### src/rtl/sfr_ext.sv
// sfr_ext: writable SFR bank at addresses 8..15.
// It holds a cycle counter, a retired-instruction counter, a countdown timer
// with an interrupt, and two scratch registers. dout is 0 outside 8..E so the
// CPU read mux can OR it with the read-only SFR file.
module sfr_ext #(
  parameter int          WIDTH   = 32,
  parameter logic [31:0] SCR_RST = '0
) (
  input  logic             clk,
  input  logic             reset,
  input  logic [3:0]       addr,
  input  logic             cen,
  input  logic             wen,
  input  logic [WIDTH-1:0] din,
  input  logic             retire,
  output logic [WIDTH-1:0] dout,
  output logic             timer_irq
);

  localparam logic [3:0] A_CYC  = 4'h8;
  localparam logic [3:0] A_RET  = 4'h9;
  localparam logic [3:0] A_TMR  = 4'hA;
  localparam logic [3:0] A_TCTL = 4'hB;
  localparam logic [3:0] A_TRLD = 4'hC;
  localparam logic [3:0] A_SCR0 = 4'hD;
  localparam logic [3:0] A_SCR1 = 4'hE;

  logic [WIDTH-1:0] cyc, ret, tmr, trld, scr0, scr1;
  logic             en, ar, expf, ie;

  logic wr;
  logic tick, expire;

  assign wr = cen & wen;

  // The timer steps only when enabled and not parked at 0. A TMR write in the
  // same cycle overrides the step, so an expiry that would happen then is dropped.
  assign tick   = en && (tmr != '0);
  assign expire = tick && (tmr == WIDTH'(1)) && !(wr && addr == A_TMR);

  // Free-running counters; a write wins over that cycle's increment.
  always_ff @(posedge clk or posedge reset) begin
    if (reset) begin
      cyc <= '0;
      ret <= '0;
    end else begin
      cyc <= (wr && addr == A_CYC) ? din : cyc + WIDTH'(1);
      if (wr && addr == A_RET)
        ret <= din;
      else if (retire)
        ret <= ret + WIDTH'(1);
    end
  end

  // Timer count, control and reload. Expiry sets EXP even when a W1C clear
  // lands in the same cycle.
  always_ff @(posedge clk or posedge reset) begin
    if (reset) begin
      tmr  <= '0;
      trld <= '0;
      en   <= 1'b0;
      ar   <= 1'b0;
      expf <= 1'b0;
      ie   <= 1'b0;
    end else begin
      if (wr && addr == A_TMR)
        tmr <= din;
      else if (tick)
        tmr <= (tmr == WIDTH'(1)) ? (ar ? trld : '0) : tmr - WIDTH'(1);

      if (wr && addr == A_TRLD)
        trld <= din;

      if (wr && addr == A_TCTL) begin
        en   <= din[0];
        ar   <= din[1];
        ie   <= din[3];
        expf <= expire | (expf & ~din[2]);
      end else begin
        expf <= expf | expire;
      end
    end
  end

  // Scratch registers.
  always_ff @(posedge clk or posedge reset) begin
    if (reset) begin
      scr0 <= WIDTH'(SCR_RST);
      scr1 <= WIDTH'(SCR_RST);
    end else begin
      if (wr && addr == A_SCR0) scr0 <= din;
      if (wr && addr == A_SCR1) scr1 <= din;
    end
  end

  // Read mux: not gated by cen; unmapped addresses read 0.
  always_comb begin
    dout = '0;
    case (addr)
      A_CYC:   dout = cyc;
      A_RET:   dout = ret;
      A_TMR:   dout = tmr;
      A_TCTL:  dout = WIDTH'({ie, expf, ar, en});
      A_TRLD:  dout = trld;
      A_SCR0:  dout = scr0;
      A_SCR1:  dout = scr1;
      default: dout = '0;
    endcase
  end

  assign timer_irq = expf & ie;

endmodule

### config.mk
export PLATFORM = ihp-sg13g2
export DESIGN_NAME = sfr_ext
export DESIGN_NICKNAME = d
export VERILOG_FILES = /design/src/rtl/sfr_ext.sv
export SDC_FILE = /design/constraint.sdc
export NUM_CORES = 1
export LEC_CHECK = 0
export BUFFER_PORTS_ARGS = -buffer_cell sg13g2_buf_2
export CAP_MARGIN = 20
export CORE_ASPECT_RATIO = 1.1
export CORE_MARGIN = 22
export CORE_UTILIZATION = 31
export CTS_BUF_LIST = sg13g2_buf_16
export DETAILED_ROUTE_END_ITERATION = 16
export GPL_TIMING_DRIVEN = 0
export HOLD_SLACK_MARGIN = 0.15
export PLACE_DENSITY = 0.48
export SLEW_MARGIN = 20
export SYNTH_ARGS = -nofsm -noshare
export SYNTH_HDL_FRONTEND = slang
export SYNTH_SLANG_ARGS = --single-unit
### constraint.sdc
create_clock -name clk -period 5.3 [get_ports clk]
set_input_delay 0.795 -clock clk [delete_from_list [all_inputs] [get_ports clk]]
set_output_delay 0.795 -clock clk [all_outputs]
set_load 0.01 [all_outputs]
==> results of run 1 <==
[cell type report]
cell class	count	area, um^2
plain buffers	133	1200
clock buffers	49	2220
clock inverters	4	21.8
fillers	3953	39600
inverters	26	142
multi-input cells	776	8650
flip-flops and latches	196	9600
repair buffers	134	1050
[flip-flops by register name (all words and copies together) (netlist names)]
| register | count |
|---|---|
| cyc | 32 |
| ret | 32 |
| scr0 | 32 |
| scr1 | 32 |
| tmr | 32 |
| trld | 32 |
| ar | 1 |
| en | 1 |
| expf | 1 |
| ie | 1 |
[cell families after synthesis]
group	Yosys count	share of synthesized area, %
compound gates	242	12.7
xor+xnor	65	4.82
buf+inv	159	6.85
flops	196	49.0
mux	107	9.91
simple gates	362	16.7
[per-layer routing]
layer / track usage [%] / routed length, um / part of all wire (%)
Metal3: 13.8 / 25600 / 46
Metal4: 0.258 / 2040 / 3.7
Metal2: 20.1 / 27900 / 50
Metal5: 0 / 7 / 0.013
[final timing paths]
check	startpoint	cells past startpoint	end
worst max-delay path	addr[3]	10	dout[6]
worst min-delay path	scr0[28]	1	scr0[28]
worst max register to register	tmr[0]	14	tmr[0]
worst min register to register	scr0[28]	1	scr0[28]
max in group asynchronous	reset	7	tmr[26]
min in group asynchronous	reset	4	scr1[0]
[per-stage QoR]
stage / area, um^2 / hold slack [ps]
after global routing: 22900 / 320
after detailed placement: 20600 / 311
after floorplan: 19600 / 291
after CTS: 22900 / 318
final: 22900 / 316
after global placement: 20000 / 309
[power by group through the flow]
stage               clock, mW  combinational, mW  sequential [mW]
finish                   1.91              0.647             2.64
global route             1.98              0.719             2.67
CTS                      1.92              0.646             2.64
detailed placement          0              0.642             2.65
global placement            0              0.611             2.69
floorplan                   0              0.473             2.60
[worst max-delay path, cell delays in order]
cell,delay [ps]
sg13g2_buf_2,90
sg13g2_nand2_1,150
sg13g2_nor3_1,340
sg13g2_buf_1,240
sg13g2_buf_1,280
sg13g2_buf_1,220
sg13g2_buf_1,280
sg13g2_a22oi_1,110
sg13g2_nand3_1,100
sg13g2_buf_2,110
[synth_stat cells]
| library cell | count | area (um^2) |
|---|---|---|
| sg13g2_and3_1 | 5 | 63.5 |
| sg13g2_nor3_2 | 4 | 65.3 |
| sg13g2_a21o_1 | 16 | 203 |
| sg13g2_nand2b_1 | 9 | 81.6 |
| sg13g2_nor4_1 | 7 | 76.2 |
| sg13g2_nand3_1 | 65 | 590 |
| sg13g2_inv_1 | 26 | 142 |
| sg13g2_and4_1 | 7 | 102 |
| sg13g2_dfrbpq_1 | 196 | 9600 |
| sg13g2_xor2_1 | 31 | 450 |
| sg13g2_o21ai_1 | 62 | 562 |
| sg13g2_xnor2_1 | 34 | 494 |
| sg13g2_a221oi_1 | 11 | 160 |
| sg13g2_or2_1 | 6 | 54.4 |
| sg13g2_nor2_1 | 71 | 515 |
| sg13g2_buf_8 | 7 | 165 |
| sg13g2_buf_4 | 12 | 174 |
| sg13g2_a22oi_1 | 102 | 1110 |
| sg13g2_nand4_1 | 25 | 272 |
| sg13g2_or3_1 | 4 | 50.8 |
| sg13g2_nor2b_1 | 5 | 45.4 |
| sg13g2_nand2_1 | 87 | 631 |
| sg13g2_mux2_1 | 107 | 1940 |
| sg13g2_buf_1 | 96 | 697 |
| sg13g2_nor3_1 | 38 | 345 |
| sg13g2_nand3b_1 | 2 | 25.4 |
| sg13g2_and2_1 | 19 | 172 |
| sg13g2_a21oi_1 | 51 | 463 |
| sg13g2_buf_2 | 18 | 163 |
| sg13g2_nor4_2 | 8 | 174 |
==> results, run 1 <==
- The fraction of power spent switching nets is 21.0%.
- For flop-to-flop paths, the worst setup slack is 3100 ps.
- TritonCTS built the clock tree.
- The number of gates resized after CTS was 0.
- Synthesis handed over a netlist of 1,131 instances.
- The max-cap violation count is 0.
- The pin count of the biggest net entering global routing is 17.
- For this run, the detailed router's first-pass iteration total came to 6.
- The horizontal extent of the die is 284 um.
- The category of the worst setup path capture point is an output port.
- The initial antenna violation count was 0.
- The buffers inserted during post-CTS setup optimization is 0.
- The final setup violation count is 0.
- The worst setup path is of the primary input to output port kind.
- The minimum setup slack after placement is 1830 ps.
- The die extent in y is 308 um.
- The core box area is 62,500 um^2.
- The repair_antennas step left the layout with diodes totalling 0.
- For this run, design rule violations remaining after detail routing come to 0.
- The register bit total from synthesis is 196.
- The share of cells above drive strength 1 is 10.5%.
- For this run, the share of the core covered by cells in the final layout is 36.6%.
- The path class of the lowest-slack min-delay path is flop to flop.
- The final reports fail on fanout limit.
- Per report_power, the combinational group accounts for 12.5% of the total.
- After detailed routing, the average wire length per cell comes to 42.1 um.
- VDD sags by at most 0.00428 V.
- Once detailed placement completed, the half-perimeter wirelength came to 44,000 um.
- The flow ran to the end, but the final reports show violations.
- The final instance count without filler cells is 1,318.
- The number of global-route vias before repair is 9,638.
- The setup total negative slack is 0 ps.
- The clock buffer count from CTS is 49.
- The number of buffer cells added on primary ports is 40.
- The number of violations reported at the end of detailed-routing iteration 0 is 493.
- Setup repair after global routing left no endpoint under its margin.
- Clock-pin slew was measured on the worst setup and hold paths at 20 ps.
- Counting I/O delays and the setup requirement, the final critical path takes 3520 ps.
- The synthesized area per cell is 17.3 um^2.
- The routed via count divided by cell count is 6.97.
- The data required time at the worst endpoint is 4510 ps.
- The area enclosed by the die boundary is 87,300 um^2.
- After the last flow step, the layout net total stands at 1,357.
- Global routing finished with a remaining overflow of 0.
- The fraction of power consumed by sequential logic is 50.8%.
- The internal portion of the total power is 4.10 mW.
- The number of hold-slack violations in the final timing report was 0.
- In this run the clock root is driven by a sg13g2_buf_16.
- The H-tree level count is 5.
- Wires add up to 55,500 um.
- In this run the core area contains 69 standard-cell rows.
- The power per cell area is 227 nW/um^2.
- The number of max-fanout violations in the final report is 1.
- The global-route wire length before repair is 80,100 um.
- The longest clock path from root to sink contains 3 buffers.
- The final critical path takes up 66.4% of the cycle.
- For this configuration, the core starts out at a cell density of 31.4%.
- Across all layers, the routed design uses 9,183 vias.
- The most common cell after layout, fill and taps aside is sg13g2_dfrbpq_1.
- The slew of the pin with the lowest slew margin is 827 ps.
- After synthesis, the netlist uses 30 different library cells.
- For this design the total switching power over the nets is 1.09 mW.
- At the end of routability-driven placement, the weighted congestion stood at 0.494.
- Timing would allow up to 0.284 GHz.
- The all-layer global routing usage is 8.37%.
- The number of warnings issued by yosys is 1.
- Sequential elements use 49.0% of the synthesized area.
- The I/O pin count is 74.
- On the final layout, the worst clock skew is 22.0 ps.
- The tap cell count is 0.
- The count of hold buffers inserted by post-cts repair is 0.
- The worst pin sits at a relative slew slack of 67.0%.
- The netlist area before placement is 19,600 um^2.
- The library cells used most frequently in the layout, excluding fill and tap cells, are sg13g2_dfrbpq_1 (196), sg13g2_buf_1 (190), sg13g2_mux2_1 (107), sg13g2_a22oi_1 (102), sg13g2_nand2_1 (87).
- The later-pin clock latency in the skew report is 300 ps.
- The leakage power is 2610 nW.
- The clock sink total is 196.
- After layout, the design draws a total of 5.19 mW.
- The clock share of power is 36.7%.
- The max-slew violation count is 0.
- The synthesized net count is 1,172.
- The final worst slack is 1780 ps.
- The arrival time at the worst endpoint is 2730 ps.
- The number of placed cells counting well taps is 1,265.
- STA classifies the critical path startpoint as a primary input.
- The area added between synthesis and finish is 16.8%.
- The largest fanout on the critical path is 8.
- The remaining antenna violation count after routing is 0.
(Power assumes the default switching activity.)
==> run 2: changes to the inputs <==
--- a/config.mk
+++ b/config.mk
@@ -5,6 +5,7 @@
 export SDC_FILE = /design/constraint.sdc
 export NUM_CORES = 1
 export LEC_CHECK = 0
+export ABC_AREA = 1
 export BUFFER_PORTS_ARGS = -buffer_cell sg13g2_buf_2
 export CAP_MARGIN = 20
 export CORE_ASPECT_RATIO = 1.1
==> constraint.sdc (replaced) <==
create_clock -name clk -period 3.63 [get_ports clk]
set_input_delay 0.5445 -clock clk [delete_from_list [all_inputs] [get_ports clk]]
set_output_delay 0.5445 -clock clk [all_outputs]
set_load 0.01 [all_outputs]
==> run 2 against run 1 <==
The run still ends with fanout limit unresolved. Register-to-register slack worse by 2700 ps. Count of clock-buffer cells in the layout stayed put. Via count rose by 11%. Die area is 3.2% lower. Critical path depth grew 8. Wire length is 11% higher. Core utilization is 0.68 points higher. Cell count grew 12%. Clock power rose by 46%. Sequential power is 46% higher. Largest cell class unchanged.
==> results, run 2 <==
- The basic-gate share of the synthesized area counting and, or, nand and nor cells came to 20.4% (was 16.7%).
- The global-route wire length before repair is 86,800 um (was 80,100 um).
- Highest-count cells in the layout ignoring fill and taps: sg13g2_nand2_1 (240), sg13g2_dfrbpq_1 (196), sg13g2_o21ai_1 (170), sg13g2_buf_1 (165), sg13g2_inv_1 (129) (was sg13g2_dfrbpq_1 (196), sg13g2_buf_1 (190), sg13g2_mux2_1 (107), sg13g2_a22oi_1 (102), sg13g2_nand2_1 (87)).
- The synthesized net count was 1,291 (was 1,172).
- The final instance count without filler cells came to 1,478 (was 1,318).
- The data required time at the worst endpoint is 3800 ps (was 4510 ps).
- The final setup violation count was 0 (unchanged).
- The cell accounting for the most synthesized area was sg13g2_dfrbpq_1 (unchanged).
- The clock-pin transition on the worst setup and hold timing paths is 20 ps (about the same).
- The setup total negative slack is 0 ps (unchanged).
- The sequential fraction of the synthesis area is 51.0% (was 49.0%).
- The share of cells above drive strength 1 was 10.4% (was 10.5%).
- The core box area is 60,300 um^2 (was 62,500 um^2).
- The number of cells traversed by the worst register-to-register path came to 18 (was 14).
- The dominant combinational cell family by area after synthesis is simple AND/OR/NAND/NOR gates (unchanged).
- The average wire per cell in the routed design is 41.6 um (was 42.1 um).
- The register bit total from synthesis is 196 (unchanged).
- The proportion of power drawn by combinational gates is 11.4% (was 12.5%).
- The max-slew violation count is 0 (unchanged).
- The fraction of power consumed by sequential logic is 51.4% (was 50.8%).
- The number of buffer cells added on primary ports is 73 (was 40).
- Violated checks: fanout limit (unchanged).
- The total wirelength of the detailed-routed design is 61,400 um (was 55,500 um).
- The top-area cell type share of the netlist area was 51.0% (was 49.0%).
- The Metal2 layer wirelength in the final routing was 29,200 um (was 27,900 um).
- The clock sink total is 196 (unchanged).
- The xor and xnor fraction of the mapped netlist area is 2.70% (was 4.82%).
- The number of max-fanout violations in the final report is 1 (unchanged).
- The switching power of the nets is 1.59 mW (was 1.09 mW).
- The worst relative slew slack was 78.9% (was 67.0%).
- The startpoint of the worst-slack reg-to-reg timing path is ret[0] (was tmr[0]).
- The most used flip-flop cell after synthesis is sg13g2_dfrbpq_1 (unchanged).
- The number of hold-slack violations in the final timing report is 0 (unchanged).
- The distinct cell type count of the synthesized netlist was 27 (was 30).
- Run status: finished, violations left (unchanged).
- The all-layer global routing usage is 9.45% (was 8.37%).
- The count of hold buffers inserted by post-cts repair is 0 (unchanged).
- The worst-case clock skew came to 5.97 ps (was 22.0 ps).
- The largest voltage drop on the vdd net came to 0.00518 V (was 0.00428 V).
- The multiplexer share of the synthesized area was 0.0963% (was 9.91%).
- Ranking of synthesized cells by area: sg13g2_dfrbpq_1 (51%), sg13g2_nand2_1 (9.2%), sg13g2_o21ai_1 (8.2%) (was sg13g2_dfrbpq_1 (49%), sg13g2_mux2_1 (9.9%), sg13g2_a22oi_1 (5.6%)).
- Setup repair after global routing missed its margin: false (unchanged).
- The final core utilization is 37.3% (was 36.6%).
- The I/O pin count is 74 (unchanged).
- The area added between synthesis and finish came to 19.4% (was 16.8%).
- The path class of the lowest-slack min-delay path is flop to flop (unchanged).
- The power per cell area came to 333 nW/um^2 (was 227 nW/um^2).
- The count of TritonRoute iterations in the first routing pass is 4 (was 6).
- The slew of the pin with the lowest slew margin is 528 ps (was 827 ps).
- The number of warnings issued by yosys came to 1 (unchanged).
- The startpoint-to-endpoint class of the critical path is flop to flop (was primary input to output port).
- In the finished design, the share of the clock period the worst path needs comes to 89.2%.
- The synthesized instance count is 1,250 (was 1,131).
- The area enclosed by the die boundary is 84,400 um^2 (was 87,300 um^2).
- The die extent in y is 303 um (was 308 um).
- The pin count of the biggest net entering global routing is 17 (unchanged).
- The diode insertion count for antenna repair is 0 (unchanged).
- The fraction of power spent switching nets is 21.3% (was 21.0%).
- The routed via count divided by cell count was 6.93 (was 6.97).
- The sum of net half-perimeters after detailed placement was 48,400 um (was 44,000 um).
- The worst slack on hold paths is 288 ps (was 316 ps).
- The worst min-delay path endpoint is scr0[8] (was scr0[28]).
- The sort of element at the start of the critical path was a flop (was primary input).
- The total congestion overflow came to 0 (unchanged).
- The detailed-route DRC error count was 0 (unchanged).
- The largest fanout on the critical path was 5 (was 8).
- The origin of the worst min-delay path is scr0[8] (was scr0[28]).
- The most repeated cell in the gate-level netlist after synthesis is sg13g2_nand2_1 (was sg13g2_dfrbpq_1).
- The arrival time at the worst endpoint is 3410 ps (was 2730 ps).
- The leakage power is 2480 nW (was 2610 nW).
- The total power consumption of the routed design is 7.48 mW (was 5.19 mW).
- The number of violations reported at the end of detailed-routing iteration 0 is 580 (was 493).
- The later-pin clock latency in the skew report is 290 ps (was 300 ps).
- The starting utilization of the core area was 31.2% (was 31.4%).
- The peak clock frequency supported by timing is 0.309 GHz.
- The reg-to-reg critical path endpoint is ret[31] (was tmr[0]).
- Post-synth top cells: sg13g2_nand2_1 (240), sg13g2_dfrbpq_1 (196), sg13g2_o21ai_1 (170), sg13g2_inv_1 (126), sg13g2_a22oi_1 (107) (was sg13g2_dfrbpq_1 (196), sg13g2_mux2_1 (107), sg13g2_a22oi_1 (102), sg13g2_buf_1 (96), sg13g2_nand2_1 (87)).
- The horizontal extent of the die came to 279 um (was 284 um).
- The clock share of power is 37.2% (was 36.7%).
- The remaining antenna violation count after routing was 0 (unchanged).
- The design internal power came to 5.89 mW (was 4.10 mW).
- The clock root buffer is sg13g2_buf_16 (unchanged).
- The number of inserted filler cells in the final layout is 3,933 (was 3,953).
- The tap cell count is 0 (unchanged).
- The shortest period the worst path allows is 3240 ps.
- The net count of the finished layout is 1,517 (was 1,357).
- The register-to-register setup slack is 390 ps (was 3100 ps).
- The initial antenna violation count is 0 (unchanged).
- The clock buffer count from CTS is 49 (unchanged).
- The max-cap violation count is 0 (unchanged).
- The netlist area before placement came to 18,800 um^2 (was 19,600 um^2).
- The most common cell after layout, fill and taps aside was sg13g2_nand2_1 (was sg13g2_dfrbpq_1).
- The routed via count is 10,200 (was 9,183).
- The clock tree buffer depth is 3 (unchanged).
- The total Metal4 wirelength after detailed routing was 2720 um (was 2040 um).
- The length of routed Metal3 wiring is 29,500 um (was 25,600 um).
- The TritonCTS clock tree is built (unchanged).
- The synthesized area per cell is 15.1 um^2 (was 17.3 um^2).
- The number of placed cells counting well taps is 1,424 (was 1,265).
- The depth of the worst hold-timing path is 2 (was 1).
- The number of cell rows is 68 (was 69).
- The H-tree level count is 5 (unchanged).
- The complex-gate fraction of the synthesized area came to 18.7% (was 12.7%).
- The category of the worst setup path capture point is a flop (was output port).
- The routability congestion estimate is 0.496 (was 0.494).
- The number of global-route vias before repair is 10,300 (was 9,638).
-- run 2: cell count changes in the layout (fill, tap and decap cells not counted), sizes merged, moves of 9 or more --
cell	change
nand2	+160
o21ai	+108
mux2	-106
inv	+101
xor2	-28
nor3	-25
buf	-19
and2	-16
a21o	-12
a221oi	+12
nand3	-11
nand4	+9
-- run 2: worst max-delay path by stage --
stage / slack [ps] / startpoint / depth (start not counted) / endpoint
6_report: 390 / ret[0] / 18 / ret[31]
5_1_grt: 70 / ret[0] / 18 / ret[31]
4_1_cts: 190 / ret[0] / 18 / ret[31]
3_5_place_dp: 210 / ret[0] / 18 / ret[31]
3_3_place_gp: 180 / reset / 2 / cyc[24]
2_1_floorplan: 1190 / reset / 1 / ar
-- run 2: cell type report --
cell class              instances  area, um^2  share of cell area (%)
plain buffers                  73         650                    2.89
clock buffers                  49        2220                    9.88
clock inverters                 4        21.8                  0.0968
inverters                     127         695                    3.09
multi-input cells             854        7900                    35.1
flip-flops and latches        196        9600                    42.7
repair buffers                175        1410                    6.26
-- run 2: metrics by stage --
step	setup slack, ps	area, um^2
2_1_floorplan	1190	18800
3_3_place_gp	177	19500
3_5_place_dp	208	20200
4_1_cts	189	22500
5_1_grt	71.2	22500
6_report	392	22500
-- run 2: cells by family after synthesis --
family	after synthesis
AO/OA/AOI/OAI	353
flip-flops	196
multiplexers	1
XOR/XNOR	35
AND/OR/NAND/NOR	465
buffers and inverters	200
-- run 2: what timing repair did --
| item | CTS | global route |
|---|---|---|
| setup endpoints to repair | 0 | 4 |
| setup buffers | 0 | 1 |
| gates resized for setup | 0 | 1 |
-- run 2: power by group through the flow --
stage                     registers (mW)  logic, mW  clock network (mW)
after floorplan                     3.79      0.591                   0
after global routing                3.89      0.960                2.86
after global placement              3.88      0.797                   0
after CTS                           3.84      0.847                2.78
final                               3.85      0.853                2.78
after detailed placement            3.86      0.840                   0
-- run 2: worst max-delay path: stages (launching register included) --
cell and delay (ps):
sg13g2_dfrbpq_1 220, sg13g2_nand3_1 130, sg13g2_nor2_2 200, sg13g2_nand4_1 280, sg13g2_nor3_2 180, sg13g2_nand4_1 260
sg13g2_nor3_1 270, sg13g2_nand4_1 150, sg13g2_buf_4 130, sg13g2_nor3_2 170, sg13g2_nand3_1 140, sg13g2_nor3_1 270
sg13g2_nand3_1 130, sg13g2_buf_4 120, sg13g2_nor3_2 170, sg13g2_nand2_1 110, sg13g2_nand2_1 50, sg13g2_nand3_1 70
sg13g2_nand2_1 50
-- run 2: per-layer routing --
layer	up-vias	share of wire, %	global-route usage [%]
Metal1	4922	-	-
Metal2	4964	48	21.4
Metal3	347	48	16.4
Metal4	4	4.4	0.462
Metal5	-	0.039	0
